## src/rtl/lamp_fpu_exp_pow_seq.sv

```systemverilog
`default_nettype none
// ============================================================================
// Module      : lamp_fpu_exp_pow_seq
// Description : Issuing-side sequencer that computes y = x^n for a bfloat16
//               base x and an unsigned integer exponent n. It uses
//               right-to-left square-and-multiply. Every multiply is issued
//               to an external FPU as a single FPU_MUL transaction: opcode
//               issue, a wait for result-valid, then a padv release.
// Ports       : clk, rst (async, active-low)
//               start_i, x_i, n_i, rndMode_i     - operation request
//               fpu_opcode_o, fpu_rndMode_o,
//               fpu_op1_o, fpu_op2_o,
//               fpu_flush_o, fpu_padv_o          - FPU issue side
//               fpu_result_i, fpu_isResultValid_i - FPU result side
//               result_o, done_o, busy_o,
//               error_o, op_cnt_o                - status / result
// Revision    : 1.0 - initial release
// ============================================================================
module lamp_fpu_exp_pow_seq #(
    parameter int N_W         = 8,
    parameter int TIMEOUT_CYC = 64,
    parameter int DW          = 16
) (
    input  logic            clk,
    input  logic            rst,
    input  logic            start_i,
    input  logic [DW-1:0]   x_i,
    input  logic [N_W-1:0]  n_i,
    input  logic [2:0]      rndMode_i,
    output logic [3:0]      fpu_opcode_o,
    output logic [2:0]      fpu_rndMode_o,
    output logic [DW-1:0]   fpu_op1_o,
    output logic [DW-1:0]   fpu_op2_o,
    output logic            fpu_flush_o,
    output logic            fpu_padv_o,
    input  logic [DW-1:0]   fpu_result_i,
    input  logic            fpu_isResultValid_i,
    output logic [DW-1:0]   result_o,
    output logic            done_o,
    output logic            busy_o,
    output logic            error_o,
    output logic [N_W:0]    op_cnt_o
);

    // FPU opcode / rounding-mode encodings of the LAMP FPU top.
    localparam logic [3:0] FPU_IDLE            = 4'd0;
    localparam logic [3:0] FPU_MUL             = 4'd5;
    localparam logic [2:0] FPU_RNDMODE_NEAREST = 3'd0;

    localparam logic [DW-1:0] C_ONE  = DW'(16'h3F80);
    localparam logic [DW-1:0] C_QNAN = DW'(16'h7FC0);

    localparam int            TMO_W    = $clog2(TIMEOUT_CYC + 1);
    localparam logic [TMO_W-1:0] C_TMO_LAST = TMO_W'(TIMEOUT_CYC - 1);
    localparam logic [TMO_W-1:0] C_TMO_ONE  = TMO_W'(1);
    localparam logic [N_W:0]     C_CNT_ONE  = (N_W+1)'(1);

    localparam logic [2:0] S_IDLE   = 3'd0;
    localparam logic [2:0] S_DECIDE = 3'd1;
    localparam logic [2:0] S_ISSUE  = 3'd2;
    localparam logic [2:0] S_WAIT   = 3'd3;
    localparam logic [2:0] S_ACK    = 3'd4;
    localparam logic [2:0] S_DONE   = 3'd5;

    localparam logic PH_MUL = 1'b0;
    localparam logic PH_SQR = 1'b1;

    logic [2:0]       state_q,  state_d;
    logic [DW-1:0]    acc_q,    acc_d;
    logic [DW-1:0]    base_q,   base_d;
    logic [N_W-1:0]   e_q,      e_d;
    logic             phase_q,  phase_d;
    logic [TMO_W-1:0] tmo_q,    tmo_d;
    logic [DW-1:0]    op1_q,    op1_d;
    logic [DW-1:0]    op2_q,    op2_d;
    logic [DW-1:0]    result_q, result_d;
    logic             error_q,  error_d;
    logic [N_W:0]     cnt_q,    cnt_d;
    logic [2:0]       rnd_q,    rnd_d;

    always_comb begin
        state_d  = state_q;
        acc_d    = acc_q;
        base_d   = base_q;
        e_d      = e_q;
        phase_d  = phase_q;
        tmo_d    = tmo_q;
        op1_d    = op1_q;
        op2_d    = op2_q;
        result_d = result_q;
        error_d  = error_q;
        cnt_d    = cnt_q;
        rnd_d    = rnd_q;

        case (state_q)
            S_IDLE: begin
                if (start_i) begin
                    acc_d   = C_ONE;
                    base_d  = x_i;
                    e_d     = n_i;
                    phase_d = PH_MUL;
                    cnt_d   = '0;
                    error_d = 1'b0;
                    rnd_d   = rndMode_i;
                    state_d = S_DECIDE;
                end
            end

            S_DECIDE: begin
                if (phase_q == PH_MUL) begin
                    if (e_q == '0) begin
                        result_d = acc_q;
                        state_d  = S_DONE;
                    end else if (e_q[0]) begin
                        op1_d   = acc_q;
                        op2_d   = base_q;
                        state_d = S_ISSUE;
                    end else begin
                        // Even remaining exponent: no multiply, go square.
                        phase_d = PH_SQR;
                    end
                end else begin
                    // The base is only squared while higher exponent bits
                    // remain; the last square would be wasted work.
                    e_d = e_q >> 1;
                    if ((e_q >> 1) == '0) begin
                        result_d = acc_q;
                        state_d  = S_DONE;
                    end else begin
                        op1_d   = base_q;
                        op2_d   = base_q;
                        state_d = S_ISSUE;
                    end
                end
            end

            S_ISSUE: begin
                cnt_d   = cnt_q + C_CNT_ONE;
                tmo_d   = '0;
                state_d = S_WAIT;
            end

            S_WAIT: begin
                // A result arriving on the timeout cycle still wins.
                if (fpu_isResultValid_i) begin
                    if (phase_q == PH_MUL) begin
                        acc_d = fpu_result_i;
                    end else begin
                        base_d = fpu_result_i;
                    end
                    state_d = S_ACK;
                end else if (tmo_q == C_TMO_LAST) begin
                    error_d  = 1'b1;
                    result_d = C_QNAN;
                    state_d  = S_DONE;
                end else begin
                    tmo_d = tmo_q + C_TMO_ONE;
                end
            end

            S_ACK: begin
                phase_d = ~phase_q;
                state_d = S_DECIDE;
            end

            S_DONE: begin
                state_d = S_IDLE;
            end

            default: begin
                state_d = S_IDLE;
            end
        endcase
    end

    always_ff @(posedge clk or negedge rst) begin
        if (!rst) begin
            state_q  <= S_IDLE;
            acc_q    <= '0;
            base_q   <= '0;
            e_q      <= '0;
            phase_q  <= PH_MUL;
            tmo_q    <= '0;
            op1_q    <= '0;
            op2_q    <= '0;
            result_q <= '0;
            error_q  <= 1'b0;
            cnt_q    <= '0;
            rnd_q    <= FPU_RNDMODE_NEAREST;
        end else begin
            state_q  <= state_d;
            acc_q    <= acc_d;
            base_q   <= base_d;
            e_q      <= e_d;
            phase_q  <= phase_d;
            tmo_q    <= tmo_d;
            op1_q    <= op1_d;
            op2_q    <= op2_d;
            result_q <= result_d;
            error_q  <= error_d;
            cnt_q    <= cnt_d;
            rnd_q    <= rnd_d;
        end
    end

    assign fpu_opcode_o  = (state_q == S_ISSUE) ? FPU_MUL : FPU_IDLE;
    assign fpu_rndMode_o = rnd_q;
    assign fpu_op1_o     = op1_q;
    assign fpu_op2_o     = op2_q;
    assign fpu_flush_o   = 1'b0;
    assign fpu_padv_o    = (state_q == S_ACK);
    assign result_o      = result_q;
    assign done_o        = (state_q == S_DONE);
    assign busy_o        = (state_q != S_IDLE);
    assign error_o       = error_q;
    assign op_cnt_o      = cnt_q;

endmodule
`default_nettype wire

```

## config.mk

```make
export PLATFORM = asap7
export DESIGN_NAME = lamp_fpu_exp_pow_seq
export DESIGN_NICKNAME = d
export VERILOG_FILES = /design/src/rtl/lamp_fpu_exp_pow_seq.sv
export SDC_FILE = /design/constraint.sdc
export NUM_CORES = 1
export LEC_CHECK = 0
export BUFFER_PORTS_ARGS = -buffer_cell BUFx2_ASAP7_75t_R
export CORE_MARGIN = 2
export CORE_UTILIZATION = 51
export CORNER = WC
export CTS_BUF_LIST = BUFx8_ASAP7_75t_R BUFx16f_ASAP7_75t_R
export CTS_CLUSTER_SIZE = 8
export DETAILED_ROUTE_END_ITERATION = 16
export PLACE_DENSITY = 0.78
export REMOVE_ABC_BUFFERS = 1
export SLEW_MARGIN = 10
export SYNTH_ARGS = -nofsm -noshare
export SYNTH_HDL_FRONTEND = slang
export SYNTH_SLANG_ARGS = --single-unit
```

## constraint.sdc

```tcl
# times in ps, capacitances in fF
create_clock -name clk -period 424 [get_ports clk]
set_input_delay 42.4 -clock clk [delete_from_list [all_inputs] [get_ports clk]]
set_output_delay 42.4 -clock clk [all_outputs]
set_load 0.5 [all_outputs]
```

## asap7_excerpts/config.mk

```make
# Excerpt of asap7/config.mk
# A value set with ?= is a default, which the design's own settings replace.
export DONT_USE_CELLS          = *x1p*_ASAP7* *xp*_ASAP7*
export DONT_USE_CELLS          += SDF* ICG*
export PLACE_DENSITY ?= 0.60
export MIN_ROUTING_LAYER       ?= M2
export MIN_CLK_ROUTING_LAYER   ?= M4
export MAX_ROUTING_LAYER       ?= M7
```

## asap7_excerpts/tech.lef

```lef
# Excerpt of asap7/lef/asap7_tech_1x_201209.lef
LAYER M1
  TYPE ROUTING ;
  DIRECTION VERTICAL ;
  PITCH 0.036 ;
  WIDTH 0.018 ;
END M1
LAYER M2
  TYPE ROUTING ;
  DIRECTION HORIZONTAL ;
  WIDTH 0.018 ;
  PITCH 0.045 0.036 ;
END M2
LAYER M3
  TYPE ROUTING ;
  DIRECTION VERTICAL ;
  PITCH 0.036 ;
  WIDTH 0.018 ;
END M3
LAYER M4
  TYPE ROUTING ;
  DIRECTION HORIZONTAL ;
  PITCH 0.048 ;
  WIDTH 0.024 ;
END M4
LAYER M5
  TYPE ROUTING ;
  DIRECTION VERTICAL ;
  PITCH 0.048 ;
  WIDTH 0.024 ;
END M5
LAYER M6
  TYPE ROUTING ;
  DIRECTION HORIZONTAL ;
  PITCH 0.064 ;
  WIDTH 0.032 ;
END M6
LAYER M7
  TYPE ROUTING ;
  DIRECTION VERTICAL ;
  PITCH 0.064 ;
  WIDTH 0.032 ;
  TYPE ROUTING ;
  DIRECTION VERTICAL ;
END M7
# Excerpt of asap7/lef/asap7sc7p5t_28_R_1x_220121a.lef
SITE asap7sc7p5t
  CLASS CORE ;
  SIZE 0.054 BY 0.270 ;
END asap7sc7p5t
```

## asap7_excerpts/setRC.tcl

```tcl
# Excerpt of asap7/setRC.tcl
# kohm/um and fF/um, for estimates until the routed wires are extracted.
set_layer_rc -layer M2 -resistance 4.62311E-02 -capacitance 1.84542E-01
set_layer_rc -layer M3 -resistance 3.63251E-02 -capacitance 1.53955E-01
set_layer_rc -layer M4 -resistance 2.03083E-02 -capacitance 1.89434E-01
set_layer_rc -layer M5 -resistance 1.93005E-02 -capacitance 1.71593E-01
set_layer_rc -layer M6 -resistance 1.18619E-02 -capacitance 1.76146E-01
set_layer_rc -layer M7 -resistance 1.25311E-02 -capacitance 1.47030E-01
set_wire_rc -signal -resistance 3.23151E-02 -capacitance 1.73323E-01
set_wire_rc -clock -resistance 5.13971E-02 -capacitance 1.44549E-01
```

## asap7_excerpts/cells.lib

```liberty
/* Excerpt of the cell library that the flow read, with its values unchanged. It holds, for a
   selection of cell families, the type with the most total area after synthesis (run 1). Some cells
   of the worst setup path after layout (run 1) are included. Delay tables are given for some arcs
   of that path, cut to the rows and columns near its slews and loads. Of an arc's conditions, only
   those that set its delay on the path are kept. All files have the units and conditions of the
   first. Everything else is left out. */
/* asap7/lib/NLDM/asap7sc7p5t_AO_RVT_SS_nldm_211120.lib.gz */
library (asap7sc7p5t_AO_RVT_SS_nldm_211120) {
  delay_model : table_lookup;
  capacitive_load_unit (1,ff);
  leakage_power_unit : "1pW";
  time_unit : "1ps";
  voltage_unit : "1V";
  nom_temperature : 100;
  nom_voltage : 0.63;
  operating_conditions (PVT_0P63V_100C) {
    process : 1;
    temperature : 100;
    voltage : 0.63;
  }
  cell (AO21x1_ASAP7_75t_R) {
    area : 0.08748;
    leakage_power () {
      value : 1595.57;
    }
    pin (Y) {
      direction : output;
      function : "(A1 * A2) + (B)";
    }
    pin (A1) {
      direction : input;
      capacitance : 0.514506;
    }
    pin (A2) {
      direction : input;
      capacitance : 0.528252;
    }
    pin (B) {
      direction : input;
      capacitance : 0.529141;
    }
  }
}
/* asap7/lib/NLDM/asap7sc7p5t_INVBUF_RVT_SS_nldm_220122.lib.gz */
library (asap7sc7p5t_INVBUF_RVT_SS_nldm_211120) {
  lu_table_template (delay_template_7x7_x1) {
    variable_1 : input_net_transition;
    variable_2 : total_output_net_capacitance;
  }
  cell (BUFx6f_ASAP7_75t_R) {
    area : 0.1458;
    pin (Y) {
      direction : output;
      function : "A";
      timing () {
        related_pin : "A";
        timing_sense : positive_unate;
        timing_type : combinational;
        cell_fall (delay_template_7x7_x1) {
          index_1 ("20, 40, 80");
          index_2 ("2.88, 5.76, 11.52, 23.04, 46.08");
          values ( \
            "28.8082, 32.1925, 37.8381, 47.8333, 66.8814", \
            "35.6888, 39.0962, 44.7122, 54.6717, 73.7153", \
            "45.8207, 49.4843, 55.4354, 65.6246, 84.6795" \
          );
        }
      }
    }
    pin (A) {
      direction : input;
      capacitance : 1.11924;
    }
  }
}
/* asap7/lib/NLDM/asap7sc7p5t_OA_RVT_SS_nldm_211120.lib.gz */
library (asap7sc7p5t_OA_RVT_SS_nldm_211120) {
  lu_table_template (delay_template_7x7_x1) {
    variable_1 : input_net_transition;
    variable_2 : total_output_net_capacitance;
  }
  cell (OA21x2_ASAP7_75t_R) {
    area : 0.10206;
    leakage_power () {
      value : 2495.68;
    }
    pin (Y) {
      direction : output;
      function : "(A1 * B) + (A2 * B)";
      timing () {
        related_pin : "B";
        timing_sense : positive_unate;
        timing_type : combinational;
        when : "(A1 * !A2)";
        cell_rise (delay_template_7x7_x1) {
          index_1 ("20, 40");
          index_2 ("1.44, 2.88");
          values ( \
            "35.238, 41.0318", \
            "40.1875, 45.9779" \
          );
        }
      }
    }
    pin (A1) {
      direction : input;
      capacitance : 0.513005;
    }
    pin (A2) {
      direction : input;
      capacitance : 0.542924;
    }
    pin (B) {
      direction : input;
      capacitance : 0.531608;
    }
  }
}
/* asap7/lib/NLDM/asap7sc7p5t_SEQ_RVT_SS_nldm_220123.lib */
library (asap7sc7p5t_SEQ_RVT_SS_nldm_220123) {
  lu_table_template (delay_template_7x7) {
    variable_1 : input_net_transition;
    variable_2 : total_output_net_capacitance;
  }
  cell (DFFASRHQNx1_ASAP7_75t_R) {
    area : 0.37908;
    leakage_power () {
      value : 4004.39;
    }
    pin (QN) {
      direction : output;
      function : "IQN";
      timing () {
        related_pin : "CLK";
        timing_sense : non_unate;
        timing_type : rising_edge;
        cell_rise (delay_template_7x7) {
          index_1 ("20, 40");
          index_2 ("0.72, 1.44");
          values ( \
            "80.9714, 89.1247", \
            "87.9139, 96.0466" \
          );
        }
      }
    }
    pin (CLK) {
      direction : input;
      capacitance : 0.433982;
    }
    pin (D) {
      direction : input;
      capacitance : 0.527811;
    }
    pin (RESETN) {
      direction : input;
      capacitance : 0.704025;
    }
    pin (SETN) {
      direction : input;
      capacitance : 1.02641;
    }
    ff (IQN,IQNN) {
      clear : "!SETN";
      clocked_on : "CLK";
      next_state : "!D";
      preset : "!RESETN";
    }
  }
}
/* asap7/lib/NLDM/asap7sc7p5t_SIMPLE_RVT_SS_nldm_211120.lib.gz */
library (asap7sc7p5t_SIMPLE_RVT_SS_nldm_211120) {
  lu_table_template (delay_template_7x7_x1) {
    variable_1 : input_net_transition;
    variable_2 : total_output_net_capacitance;
  }
  cell (AND4x1_ASAP7_75t_R) {
    area : 0.10206;
    pin (Y) {
      direction : output;
      function : "(A * B * C * D)";
      timing () {
        related_pin : "D";
        timing_sense : positive_unate;
        timing_type : combinational;
        cell_rise (delay_template_7x7_x1) {
          index_1 ("10, 20, 40");
          index_2 ("0.72, 1.44");
          values ( \
            "44.5257, 51.027", \
            "46.4281, 52.9465", \
            "49.7909, 56.275" \
          );
        }
      }
    }
    pin (A) {
      direction : input;
      capacitance : 0.553061;
    }
    pin (B) {
      direction : input;
      capacitance : 0.510941;
    }
    pin (C) {
      direction : input;
      capacitance : 0.507309;
    }
    pin (D) {
      direction : input;
      capacitance : 0.526481;
    }
  }
  cell (NAND2x1_ASAP7_75t_R) {
    area : 0.08748;
    leakage_power () {
      value : 1019.9;
    }
    pin (Y) {
      direction : output;
      function : "(!A) + (!B)";
      timing () {
        related_pin : "B";
        timing_sense : negative_unate;
        timing_type : combinational;
        cell_rise (delay_template_7x7_x1) {
          index_1 ("5, 10, 20, 40");
          index_2 ("0.72, 1.44, 2.88");
          values ( \
            "12.3744, 17.2705, 26.6898", \
            "13.9611, 18.9133, 28.3629", \
            "17.548, 22.3197, 31.8669", \
            "23.1055, 29.3877, 39.2225" \
          );
        }
      }
    }
    pin (A) {
      direction : input;
      capacitance : 0.924899;
    }
    pin (B) {
      direction : input;
      capacitance : 0.924444;
    }
  }
}
```

; ---- Yosys cells after proc, flatten, opt, wreduce, memory -nomap -nowiden
; Index checks and enable logic that the tools add are counted.
[op_classes]
add_sub_neg = 2
eq_ne = 20
mux = 46
bitwise_logic = 1
reduce_logical = 22
[ops]
columns = operator, n
row1 = $mux W16, 18
row2 = $pmux W16 S2, 3
row3 = $mux W3, 8
row4 = $ne A2 B2 Y1 const B, 10
row5 = $pmux W9 S2, 1
row6 = $logic_not A8 Y1, 2
row7 = $mux W8, 2
row8 = $pmux W8 S2, 1
row9 = $reduce_and A4 Y1, 4
row10 = $pmux W3 S5, 1
row11 = $mux W7, 2
row12 = $pmux W7 S2, 1
row13 = $reduce_bool A2 Y1, 6
row14 = $add A9 B1 Y9 const B, 1
row15 = $mux W9, 1
row16 = $ne A3 B3 Y1 const B, 3
row17 = $reduce_and A3 Y1, 3
row18 = $add A7 B1 Y7 const B, 1
row19 = $eq A7 B6 Y1 const B, 1
row20 = $eq A3 B2 Y1 const B, 2
row21 = $eq A3 B3 Y1 const B, 2
row22 = $mux W1, 6
row23 = $reduce_and A2 Y1, 3
row24 = $reduce_bool A3 Y1, 2
row25 = 7 further kinds, 7
[totals]
regBits = 112
in_bits = 47
word_cells = 103

; ---- Longest topological paths before layout
; Gate-level depths: netlist (run 1).
[logic_depth]
depth_word = 4
ltp_mapped = 8
mapped_depth_nobuf = 6

; ---- Worst setup path after synthesis (run 1)
; No wires, ideal clock.
[synth_timing]
kind = register to register
startpoint = reg state_q[2]
endpoint = reg op2_q[3] (netlist: fpu_op2_o[3])
setup_ps = 34.2
arrival_time_ps = 417.3
required_ps = 389.8
setup_slack_ps = -27.5
stages_incl_launch_ff = 9
n_path_buf = 3
synth_period_minus_slack_ps = 451.5
path_cell_list = DFFASRHQNx1 -> INVx1 -> OR3x1 -> BUFx3 -> AOI211x1 -> BUFx3 -> BUFx6f -> NAND2x1 -> OA21x2
[synth_between]
elab_chain_cells = 2
[synth_lines]
columns = item, line_no
row1 = "start, declared", 68  ; logic [2:0] state_q, state_d;
row2 = "start signal, assigned", 191  ; state_q <= state_d;
row3 = $eq A3 B1 Y1, 95  ; case (state_q)
row4 = $reduce_and A4 Y1 (no line), -
row5 = "end signal, assigned", 198  ; op2_q <= op2_d;
row6 = "end, declared", 75  ; logic [DW-1:0] op2_q, op2_d;
; Every way passes these cells.
; A chain may end at the register's enable or synchronous reset.

; ---- Worst setup path after layout (run 1)
[layout_timing]
startpoint = reg e_q[6]
endpoint = reg op2_q[1] (netlist: fpu_op2_o[1])
[layout_between]
elab_chain_cells = 3
[layout_lines]
columns = item, line_no
row1 = "start, declared", 71  ; logic [N_W-1:0] e_q, e_d;
row2 = "start signal, assigned", 181  ; e_q <= '0;
row3 = "start signal, assigned", 194  ; e_q <= e_d;
row4 = $logic_not A8 Y1 (on tied branches), "126, 111"
row5 = $ne A2 B2 Y1 (no line), -
row6 = $reduce_and A4 Y1 (no line) *, -
; Every way passes the cells marked *; elsewhere a longest branch is shown, timed or not.

; ---- Cells and area after synthesis (run 1), for the excerpt's cell types
[synth_cell_usage]
columns = cell, n, total_area_um2
row1 = DFFASRHQNx1, 112, 42.457
row2 = OA21x2, 75, 7.654
row3 = NAND2x1, 75, 6.561
row4 = AO21x1, 46, 4.024
row5 = AND4x1, 5, 0.510
row6 = BUFx6f, 1, 0.146
row7 = types not in the excerpt (22), 269, 21.214
row8 = all cells, 583, 82.567

; ---- Slew, load and delay along the final worst setup path (run 1)
; With extracted wires. A load is pins plus wire; the timer also models wire resistance, so a delay can differ from the table's value at that load.
[layout_path_start]
kind = register to register
launch_clock_arrival_ps = 78.5
[layout_path_arcs]
columns = cell, pins, edges, wire_delay_in_ps, input_slew_ps, output_load_fF, arc_delay_ps
row1 = DFFASRHQNx1, CLK->QN, rise->rise, 0.0, 28.3, 1.32, 90.6
row2 = AND4x1, D->Y, rise->rise, 0.1, 39.3, 0.62, 48.7
row3 = AND4x2, D->Y, rise->rise, 0.1, 21.2, 1.76, 57.1
row4 = AOI211x1, A2->Y, rise->fall, 0.2, 28.8, 2.03, 40.2
row5 = BUFx6f, A->Y, fall->fall, 0.2, 56.5, 20.69, 53.0
row6 = BUFx6f, A->Y, fall->fall, 6.9, 52.4, 4.08, 40.2
row7 = NAND2x1, B->Y, fall->rise, 0.3, 15.7, 0.60, 15.2
row8 = OA21x2, B->Y, rise->rise, 0.0, 32.1, 0.72, 35.3
[layout_capture]
arrival_time_ps = 466.6
required_ps = 474.4
setup_slack_ps = 7.8

==> qor.csv, run 1 <==
metric;value;unit
status;finished clean;
cts_root_buffer;BUFx8;
routedWlPerCell;1.978;um
startpoint;e_q[6]$_DFFE_PN0P_;
die_x;16.72;um
first_global_vias;5642;
cts_inserted_buffers;9;
start_util;52.61;%
critPathLaunchType;register;
critPathKind;register to register;
gp_congestion;0.5735;
grt_max_degree;50;
reg2reg_to;fpu_op2_o[1]$_DFFE_PN0P_;
critPathArrivalTime;467;ps
synthTopCellsByArea;DFFASRHQNx1 (51%), OA21x2 (9.3%), NAND2x1 (7.9%);
skew;5.574;ps
p_leak;1.047;uW
setup_viol;0;
io_pins;116;
fin_nets;892;
whs;1.918;ps
wl_m3;884;um
r2r_slack;8;ps
hold_class;primary input to asynchronous set/reset pin;
rsz0062_at_grt;true;
dr.pass1.iters;4;
area_growth;25.62;%
fin_ws;7.774;ps
finalHoldViolCount;0;
drt_iter0_markers;184;
cap_violations;0;
final_util;66.09;%
n_antenna_cell;0;
cp.required;474;ps
rr_worst_depth;7;
clockBufferDepth;2;
synth_area_leader_cell;DFFASRHQNx1;
fin_crit_sh;98.17;%
timing.final.crit_period;416.2;ps
totalWireLength;1863;um
wl_m4;229;um
drc;0;
use_m4;2.897;%
worstMarginPinSlew;166.1;ps
hpwl;1368;um
grt_usage;7.916;%
tritoncts;done;
dp_slack;-8.340;ps
powerDensity;12490;nW/um^2
h-tree-depth;3;
synth_area_per_cell;0.1416;um^2
synth_warnings;1;
synth_area;82.57;um^2
ys_types;28;
vias;6207;
yosysTopAreaCellShare;51.42;%
drtAntennaViolNets;0;
reg2reg_from;e_q[6]$_DFFE_PN0P_;
nFillCells;848;
globalRoutem3Util;15.37;%
gr-total-overflow;0;
crit_path_max_fanout;27;
port_buffers;112;
syn_inst;583;
ys_ff_latch;112;
path_clk_slew;29;ps
fmax;2403;MHz
viasPerCell;6.589;
layout-drive-gt1-share;38.71;%
clk_latency;80;ps
dieArea;279.7;um^2
clock_sinks;112;
critPathCapture;fpu_op2_o[1]$_DFFE_PN0P_;
row_count;46;
drv_slew;0;
ir_drop;3576;uV
slew_headroom;48.09;%
yosysSeqAreaShare;51.42;%
cp-end-kind;register;
grt-busiest-layer;M2;
grt_pass1_wl;2911;um
core_region_area;156.9;um^2
die_h;16.72;um
use_m2;17.77;%
detail_route.wirelength.m2;673;um
==> per-stage QoR <==
step	TNS [ps]	area [um^2]	instances	power [uW]
after floorplan	-23914	84.53	659	930.8
after global placement	0	99.73	909	1099
after detailed placement	-109.9	99.73	909	1112
after CTS	0	102.7	932	1273
after global routing	-15.86	103.7	942	1348
final	0	103.7	942	1296
==> worst min-delay path by stage <==
stage	cells past startpoint	startpoint	slack [ps]	end
after global placement	1	rst	72	result_o[9]$_DFFE_PN0P_
after detailed placement	1	rst	73	fpu_op2_o[9]$_DFFE_PN0P_
after global routing	2	rst	0.4	result_o[9]$_DFFE_PN0P_
after floorplan	0	rst	14	acc_q[0]$_DFFE_PN0P_
final	2	rst	2	result_o[7]$_DFFE_PN0P_
after CTS	2	rst	3	acc_q[9]$_DFFE_PN0P_
==> placed cells by master (no fill, tap or decap), types with 5 or more instances in the layout <==
cell type / synthesis / final
BUFx8: 0 / 11
AND3x1: 24 / 23
OA21x2: 75 / 75
TIEHIx1: 1 / 112
BUFx6f: 1 / 11
INVx1: 92 / 89
NOR2x1: 5 / 5
OR3x1: 9 / 9
AND4x1: 5 / 5
BUFx2: 24 / 147
OAI21x1: 13 / 13
DFFASRHQNx1: 112 / 112
INVx2: 2 / 8
BUFx3: 11 / 11
AND2x2: 15 / 15
OA211x2: 24 / 24
OR2x2: 14 / 13
NAND2x1: 75 / 75
AOI21x1: 19 / 19
AO21x1: 46 / 44
==> cell families (layout without fill, tap and decap cells) <==
| kind of cell | after synthesis | count (layout) | share of synthesized area [%] |
|---|---|---|---|
| simple gates | 154 | 154 | 16.67 |
| buf+inv | 131 | 285 | 8.617 |
| flops | 112 | 112 | 51.42 |
| other cells | 2 | 115 | 0.1060 |
| compound gates | 184 | 184 | 23.19 |
==> timing repair <==
item | CTS | global route
endpoints found under the hold margin | 31 | 0
gates cloned | 0 | 2
pin swaps | 1 | 6
hold buffers | 2 | 0
setup buffers | 5 | 9
gates resized for setup | 5 | 8
setup endpoints to repair | 30 | 30
==> flip-flops by register name, indices dropped and copies added (netlist names) <==
register	flops
result_o	16
phase_q	1
error_o	1
fpu_rndMode_o	3
fpu_op1_o	16
tmo_q	7
op_cnt_o	9
e_q	8
state_q	3
base_q	16
fpu_op2_o	16
acc_q	16
==> power breakdown <==
group,internal (uW),switching (uW),leakage (uW)
Combinational,365,335,0.728
Sequential,377,64.8,0.277
Clock,72.6,80.7,0.0416
Total,814,480,1.05
==> layout make-up <==
| class | count | area [um^2] | area share, % |
|---|---|---|---|
| Clock buffer | 11 | 1.925 | 1.855 |
| Clock inverter | 5 | 0.3645 | 0.3514 |
| Inverter | 94 | 4.184 | 4.034 |
| Multi-Input combinational cell | 338 | 33.05 | 31.87 |
| Sequential cell | 112 | 42.46 | 40.93 |
| Tap cell | 92 | 2.683 | 2.586 |
| Tie cell | 115 | 5.030 | 4.850 |
| Timing Repair Buffer | 175 | 14.03 | 13.52 |
==> critical path, stage by stage, from the launching register on <==
cell and delay [ps]:
DFFASRHQNx1 91, AND4x1 49, AND4x2 57, AOI211x1 40, BUFx6f 53, BUFx6f 40
NAND2x1 15, OA21x2 35
==> cells in the mapped netlist <==
library cell	instances
DFFASRHQNx1	112
INVx1	92
NAND2x1	75
OA21x2	75
AO21x1	46
AND3x1	24
BUFx2	24
OA211x2	24
AOI21x1	19
AND2x2	15
OR2x2	14
OAI21x1	13
BUFx3	11
OR3x1	9
AND4x1	5
NOR2x1	5
AO32x1	4
OR5x1	3
INVx2	2
OAI22x1	2
OR4x1	2
AND4x2	1
AOI211x1	1
BUFx4f	1
BUFx6f	1
NOR3x1	1
TIEHIx1	1
TIELOx1	1
==> per-layer routing <==
layer,share of wire [%],vias to the layer above
M1,-,2306
M2,36,3397
M3,47,434
M4,12,70
M5,4.1,0
M6,0,0
M7,0,-
Power figures use the tool's default switching activity.
==> run 2: changes to the inputs <==
--- a/config.mk
+++ b/config.mk
@@ -9,3 +9,3 @@
 export CORE_MARGIN = 2
-export CORE_UTILIZATION = 51
+export CORE_UTILIZATION = 40
 export CORNER = WC
@@ -14,3 +14,2 @@
 export DETAILED_ROUTE_END_ITERATION = 16
-export PLACE_DENSITY = 0.78
 export REMOVE_ABC_BUFFERS = 1
--- a/constraint.sdc
+++ b/constraint.sdc
@@ -4,2 +4,2 @@
 set_output_delay 42.4 -clock clk [all_outputs]
-set_load 0.5 [all_outputs]
+set_load 5 [all_outputs]
==> run 2 against run 1 <==
Against the previous run: the flow now finishes with violations (setup timing); clock skew up 0.56 ps; routed wire length grew 7.9%; largest cell class unchanged; clock power hardly changed; critical path depth unchanged; register-to-register slack worse by 13 ps; first-iteration DRC count fell by 25%; hold slack gained 0.58 ps; highest routed layer unchanged; combinational power is 23% higher; sequential cell count stayed put.
==> qor.csv, run 2 (synthesis results as in run 1) <==
metric;value;unit
grt_max_degree;45;
drt_iter0_markers;138;
drtAntennaViolNets;0;
path_clk_slew;32;ps
final_area;106.8;um^2
critPathArrivalTime;480;ps
drv_slew;0;
ir_drop;4240;uV
status;finished with violations;
cp.required;475;ps
io_pins;116;
first_global_vias;5572;
grt_usage;6.722;%
whs;2.502;ps
fin_crit_sh;101.3;%
h-tree-depth;3;
gp_congestion;0.5546;
clock_sinks;112;
tritoncts;done;
totalWireLength;2011;um
slew_headroom;47.74;%
row_count;52;
dpl_cell_area;100.1;um^2
clk_latency;80;ps
sw_frac_of_total;41.66;%
critPathKind;register to register;
fin_ws;-5.432;ps
cp-end-kind;register;
p_leak;1.098;uW
power_frac_comb;59.1;%
core_region_area;200.9;um^2
n_antenna_cell;0;
area_growth;29.35;%
p_clk_share;10.3;%
p_int;848.5;uW
layout.cells.non_filler;965;
die_h;18.37;um
start_util;41.10;%
vias;6302;
gr-total-overflow;0;
layout_commonest_cell;BUFx2;
seqPwrFrac;30.6;%
rr_worst_depth;7;
die_x;18.37;um
dieArea;337.3;um^2
skew;6.138;ps
viasPerCell;6.531;
hold_class;primary input to asynchronous set/reset pin;
port_buffers;112;
dr.pass1.iters;4;
total_power;1456;uW
setup_viol;8;
routedWlPerCell;2.084;um
crit_path_max_fanout;6;
final_util;53.16;%
clockBufferDepth;2;
finalHoldViolCount;0;
nFillCells;1128;
grt_pass1_wl;2974;um
layout-drive-gt1-share;41.70;%
dp_cells;922;
fmax;2329;MHz
drc;0;
powerDensity;13630;nW/um^2
multi_input_area;34.07;um^2
violations;setup timing;
fin_nets;903;
cts_inserted_buffers;9;
critPathLaunchType;register;
hpwl;1404;um
cap_violations;0;
final_cell_mix;BUFx2 (147), DFFASRHQNx1 (112), TIEHIx1 (112);
worstMarginPinSlew;167.2;ps
rsz0062_at_grt;true;
switchingPower;606.6;uW
cts_root_buffer;BUFx8;
regArea;42.46;um^2
timing.final.crit_period;429.4;ps
==> run 2: changes by cell type in the layout (fill, tap and decap cells not counted), moves of 2 or more <==
cell and delta:
NAND2x2 +17, BUFx4 -2, BUFx6f +6, BUFx4f +2, BUFx3 +5, INVx4 +2, NAND2x1 -17, BUFx5 -2
BUFx8 -2, BUFx12f +2
==> run 2: critical path, stage by stage (launching register included) <==
cell and delay (ps):
DFFASRHQNx1 98, BUFx3 42, BUFx6f 29, OR5x1 62, AO21x2 63, BUFx6f 49, NAND2x2 18, OA21x2 36
==> run 2: repair_timing <==
action	4_1_cts	5_1_grt
gates cloned	0	4
resized for setup	18	38
setup buffers	4	18
hold buffers	2	0
endpoints found under the setup margin	25	61
endpoints found under the hold margin	43	0
pin swaps	0	4
==> run 2: worst paths after layout <==
check                                         startpoint                            to  slack, ps
worst max register to register    state_q[0]$_DFFE_PN0P_        base_q[14]$_DFFE_PN0P_         -5
worst min register to register  result_o[10]$_DFFE_PN0P_      result_o[10]$_DFFE_PN0P_         83
worst min-delay path                                 rst      fpu_op2_o[8]$_DFFE_PN0P_          3
min in group clk                            rndMode_i[2]  fpu_rndMode_o[2]$_DFFE_PN0P_          8
max in group asynchronous                            rst      result_o[14]$_DFFE_PN0P_        262
worst max-delay path              state_q[0]$_DFFE_PN0P_        base_q[14]$_DFFE_PN0P_         -5
==> run 2: routing by layer <==
| metal | share of wire [%] | vias to the layer above | wire length, um | GRT usage, % |
|---|---|---|---|---|
| M6 | 0 | 0 | 0 | 0 |
| M1 | - | 2328 | - | - |
| M2 | 40 | 3531 | 806 | 16.14 |
| M4 | 10 | 63 | 205 | 2.697 |
| M5 | 2.8 | 0 | 57 | 1.656 |
| M3 | 47 | 380 | 941 | 12.55 |
| M7 | 0 | - | 0 | 0 |
==> run 2: through the flow <==
stage | TNS, ps | setup slack, ps
2_1_floorplan | -24009 | -479.7
3_3_place_gp | -447.2 | -29.19
3_5_place_dp | -593.4 | -38.00
4_1_cts | -9.189 | -2.111
5_1_grt | -392.1 | -15.76
6_report | -20.24 | -5.432
==> run 2: layout make-up <==
cell class                 count  share of cell area [%]
sequential                   112                   39.75
tie                          115                   4.710
inverter                      94                   3.932
clock inverter                 7                  0.7235
tap                          104                   2.840
clock buffer                   9                   1.474
multi-input combinational    338                   31.90
timing repair buffer         186                   14.66
==> run 2: power by group through the flow <==
stage | sequential (uW) | clock [uW] | combinational [uW]
3_5_place_dp | 449 | 0 | 757
4_1_cts | 442 | 151 | 781
2_1_floorplan | 448 | 0 | 572
6_report | 446 | 150 | 860
3_3_place_gp | 448 | 0 | 749
5_1_grt | 453 | 158 | 902
==> run 3: changes to the inputs <==
Settings changed: MAX_ROUTING_LAYER from default to M5.
==> run 3 against run 2 <==
Against the previous run: global-route usage grew 1.9 points; hold slack gained 1.6 ps; largest power group unchanged; setup slack lost 4.2 ps; the run still ends with setup timing unresolved; final area is essentially flat; die area is the same.
==> qor.csv, run 3 (synthesis results as in run 1) <==
metric;value;unit
die_h;18.37;um
finalHoldViolCount;0;
start_util;41.10;%
fin_ws;-9.647;ps
path_clk_slew;32;ps
hold_class;primary input to asynchronous set/reset pin;
drv_slew;0;
slew_headroom;47.84;%
skew;5.884;ps
viasPerCell;6.402;
timing.final.crit_period;433.6;ps
die_x;18.37;um
dp_cells;922;
p_leak;1.113;uW
area_growth;29.38;%
fin_nets;906;
clock_sinks;112;
dpl_cell_area;100.1;um^2
drtAntennaViolNets;0;
final_cell_mix;BUFx2 (151), DFFASRHQNx1 (112), TIEHIx1 (112);
switchingPower;598.2;uW
fin_crit_sh;102.3;%
path_buf_inv;3;
cap_violations;0;
n_antenna_cell;0;
layout-drive-gt1-share;41.14;%
row_count;52;
worstMarginPinSlew;166.9;ps
reg2reg_from;state_q[1]$_DFFE_PN0P_;
critPathMaxStageDelay;105;ps
critPathKind;register to register;
fmax;2306;MHz
path_cells;BUFx3 > BUFx6f > OR5x1 > AO21x2 > BUFx6f > NAND2x2 > OA21x2;
drc;0;
grt_usage;8.655;%
cp.required;474;ps
port_buffers;112;
layout_commonest_cell;BUFx2;
tritoncts;done;
rsz0062_at_grt;true;
gr-total-overflow;0;
crit_top_cell;BUFx6f;
violations;setup timing;
setup_viol;21;
status;finished with violations;
gp_congestion;0.6166;
crit_path_max_fanout;6;
h-tree-depth;3;
final_util;53.17;%
vias;6191;
totalWireLength;2011;um
dp_slack;-40.82;ps
nFillCells;1128;
first_global_vias;5595;
critPathLaunchType;register;
power_frac_comb;59.2;%
dr.pass1.iters;3;
core_region_area;200.9;um^2
reg2reg_to;base_q[14]$_DFFE_PN0P_;
cp_slowest_cell;DFFASRHQNx1;
ir_drop;3959;uV
critPathArrivalTime;484;ps
clockBufferDepth;2;
rr_worst_depth;7;
final_area;106.8;um^2
hpwl;1409;um
layout.cells.non_filler;967;
grt_max_degree;45;
cts_inserted_buffers;9;
seqPwrFrac;30.6;%
powerDensity;13570;nW/um^2
crit_family;buffers and inverters;
routedWlPerCell;2.080;um
io_pins;116;
p_clk_share;10.2;%
r2r_slack;-10;ps
drt_iter0_markers;129;
total_power;1450;uW
sw_frac_of_total;41.25;%
grt_pass1_wl;2916;um
dieArea;337.3;um^2
p_int;850.7;uW
cp-end-kind;register;
clk_latency;81;ps
cts_root_buffer;BUFx8;
[run 3: repair_timing]
item	in CTS	in global routing
setup buffers	5	19
pin swaps	1	3
hold buffers	2	0
endpoints found under the hold margin	43	0
setup endpoints to repair	25	65
cloned	0	6
gates resized for setup	11	41
[run 3: area by class of cell]
type | instances | area, um^2 | area share [%]
Sequential cell | 112 | 42.46 | 39.74
Multi-Input combinational cell | 339 | 33.80 | 31.64
Timing Repair Buffer | 188 | 15.99 | 14.97
Tie cell | 115 | 5.030 | 4.709
Inverter | 94 | 4.199 | 3.931
Tap cell | 104 | 3.033 | 2.839
Clock buffer | 9 | 1.575 | 1.474
Clock inverter | 6 | 0.7436 | 0.6961
[run 3: per-stage QoR]
stage	TNS (ps)	hold WS, ps
4_1_cts	-0.3606	5.301
5_1_grt	-390.9	4.131
3_3_place_gp	-441.6	75.39
6_report	-111.1	4.130
3_5_place_dp	-633.3	75.14
2_1_floorplan	-24009	14.15
[run 3: power groups by stage]
stage	Combinational [uW]	Sequential (uW)	Clock, uW
2_1_floorplan	572	448	0
3_3_place_gp	749	448	0
3_5_place_dp	758	449	0
4_1_cts	775	442	150
5_1_grt	898	450	158
6_report	858	444	148
[run 3: routing by layer]
layer / global-route usage [%] / routed length [um]
M2: 15.44 / 803
M3: 12.54 / 940
M4: 2.822 / 200
M5: 1.833 / 66
M6: - / 0
M7: - / 0
[run 3: worst max-delay path by stage]
stage               slack, ps                   endpoint                   start  cells after the start
detailed placement        -41   fpu_op1_o[9]$_DFFE_PN0P_  state_q[2]$_DFFE_PN0P_                      5
floorplan                -480   fpu_op1_o[0]$_DFFE_PN0P_     phase_q$_DFFE_PN0P_                      4
global placement          -29  fpu_op1_o[11]$_DFFE_PN0P_  state_q[2]$_DFFE_PN0P_                      5
global route              -17  fpu_op2_o[10]$_DFFE_PN0P_      e_q[6]$_DFFE_PN0P_                      8
CTS                      -0.4     base_q[14]$_DFFE_PN0P_  state_q[1]$_DFFE_PN0P_                      7
finish                    -10     base_q[14]$_DFFE_PN0P_  state_q[1]$_DFFE_PN0P_                      7
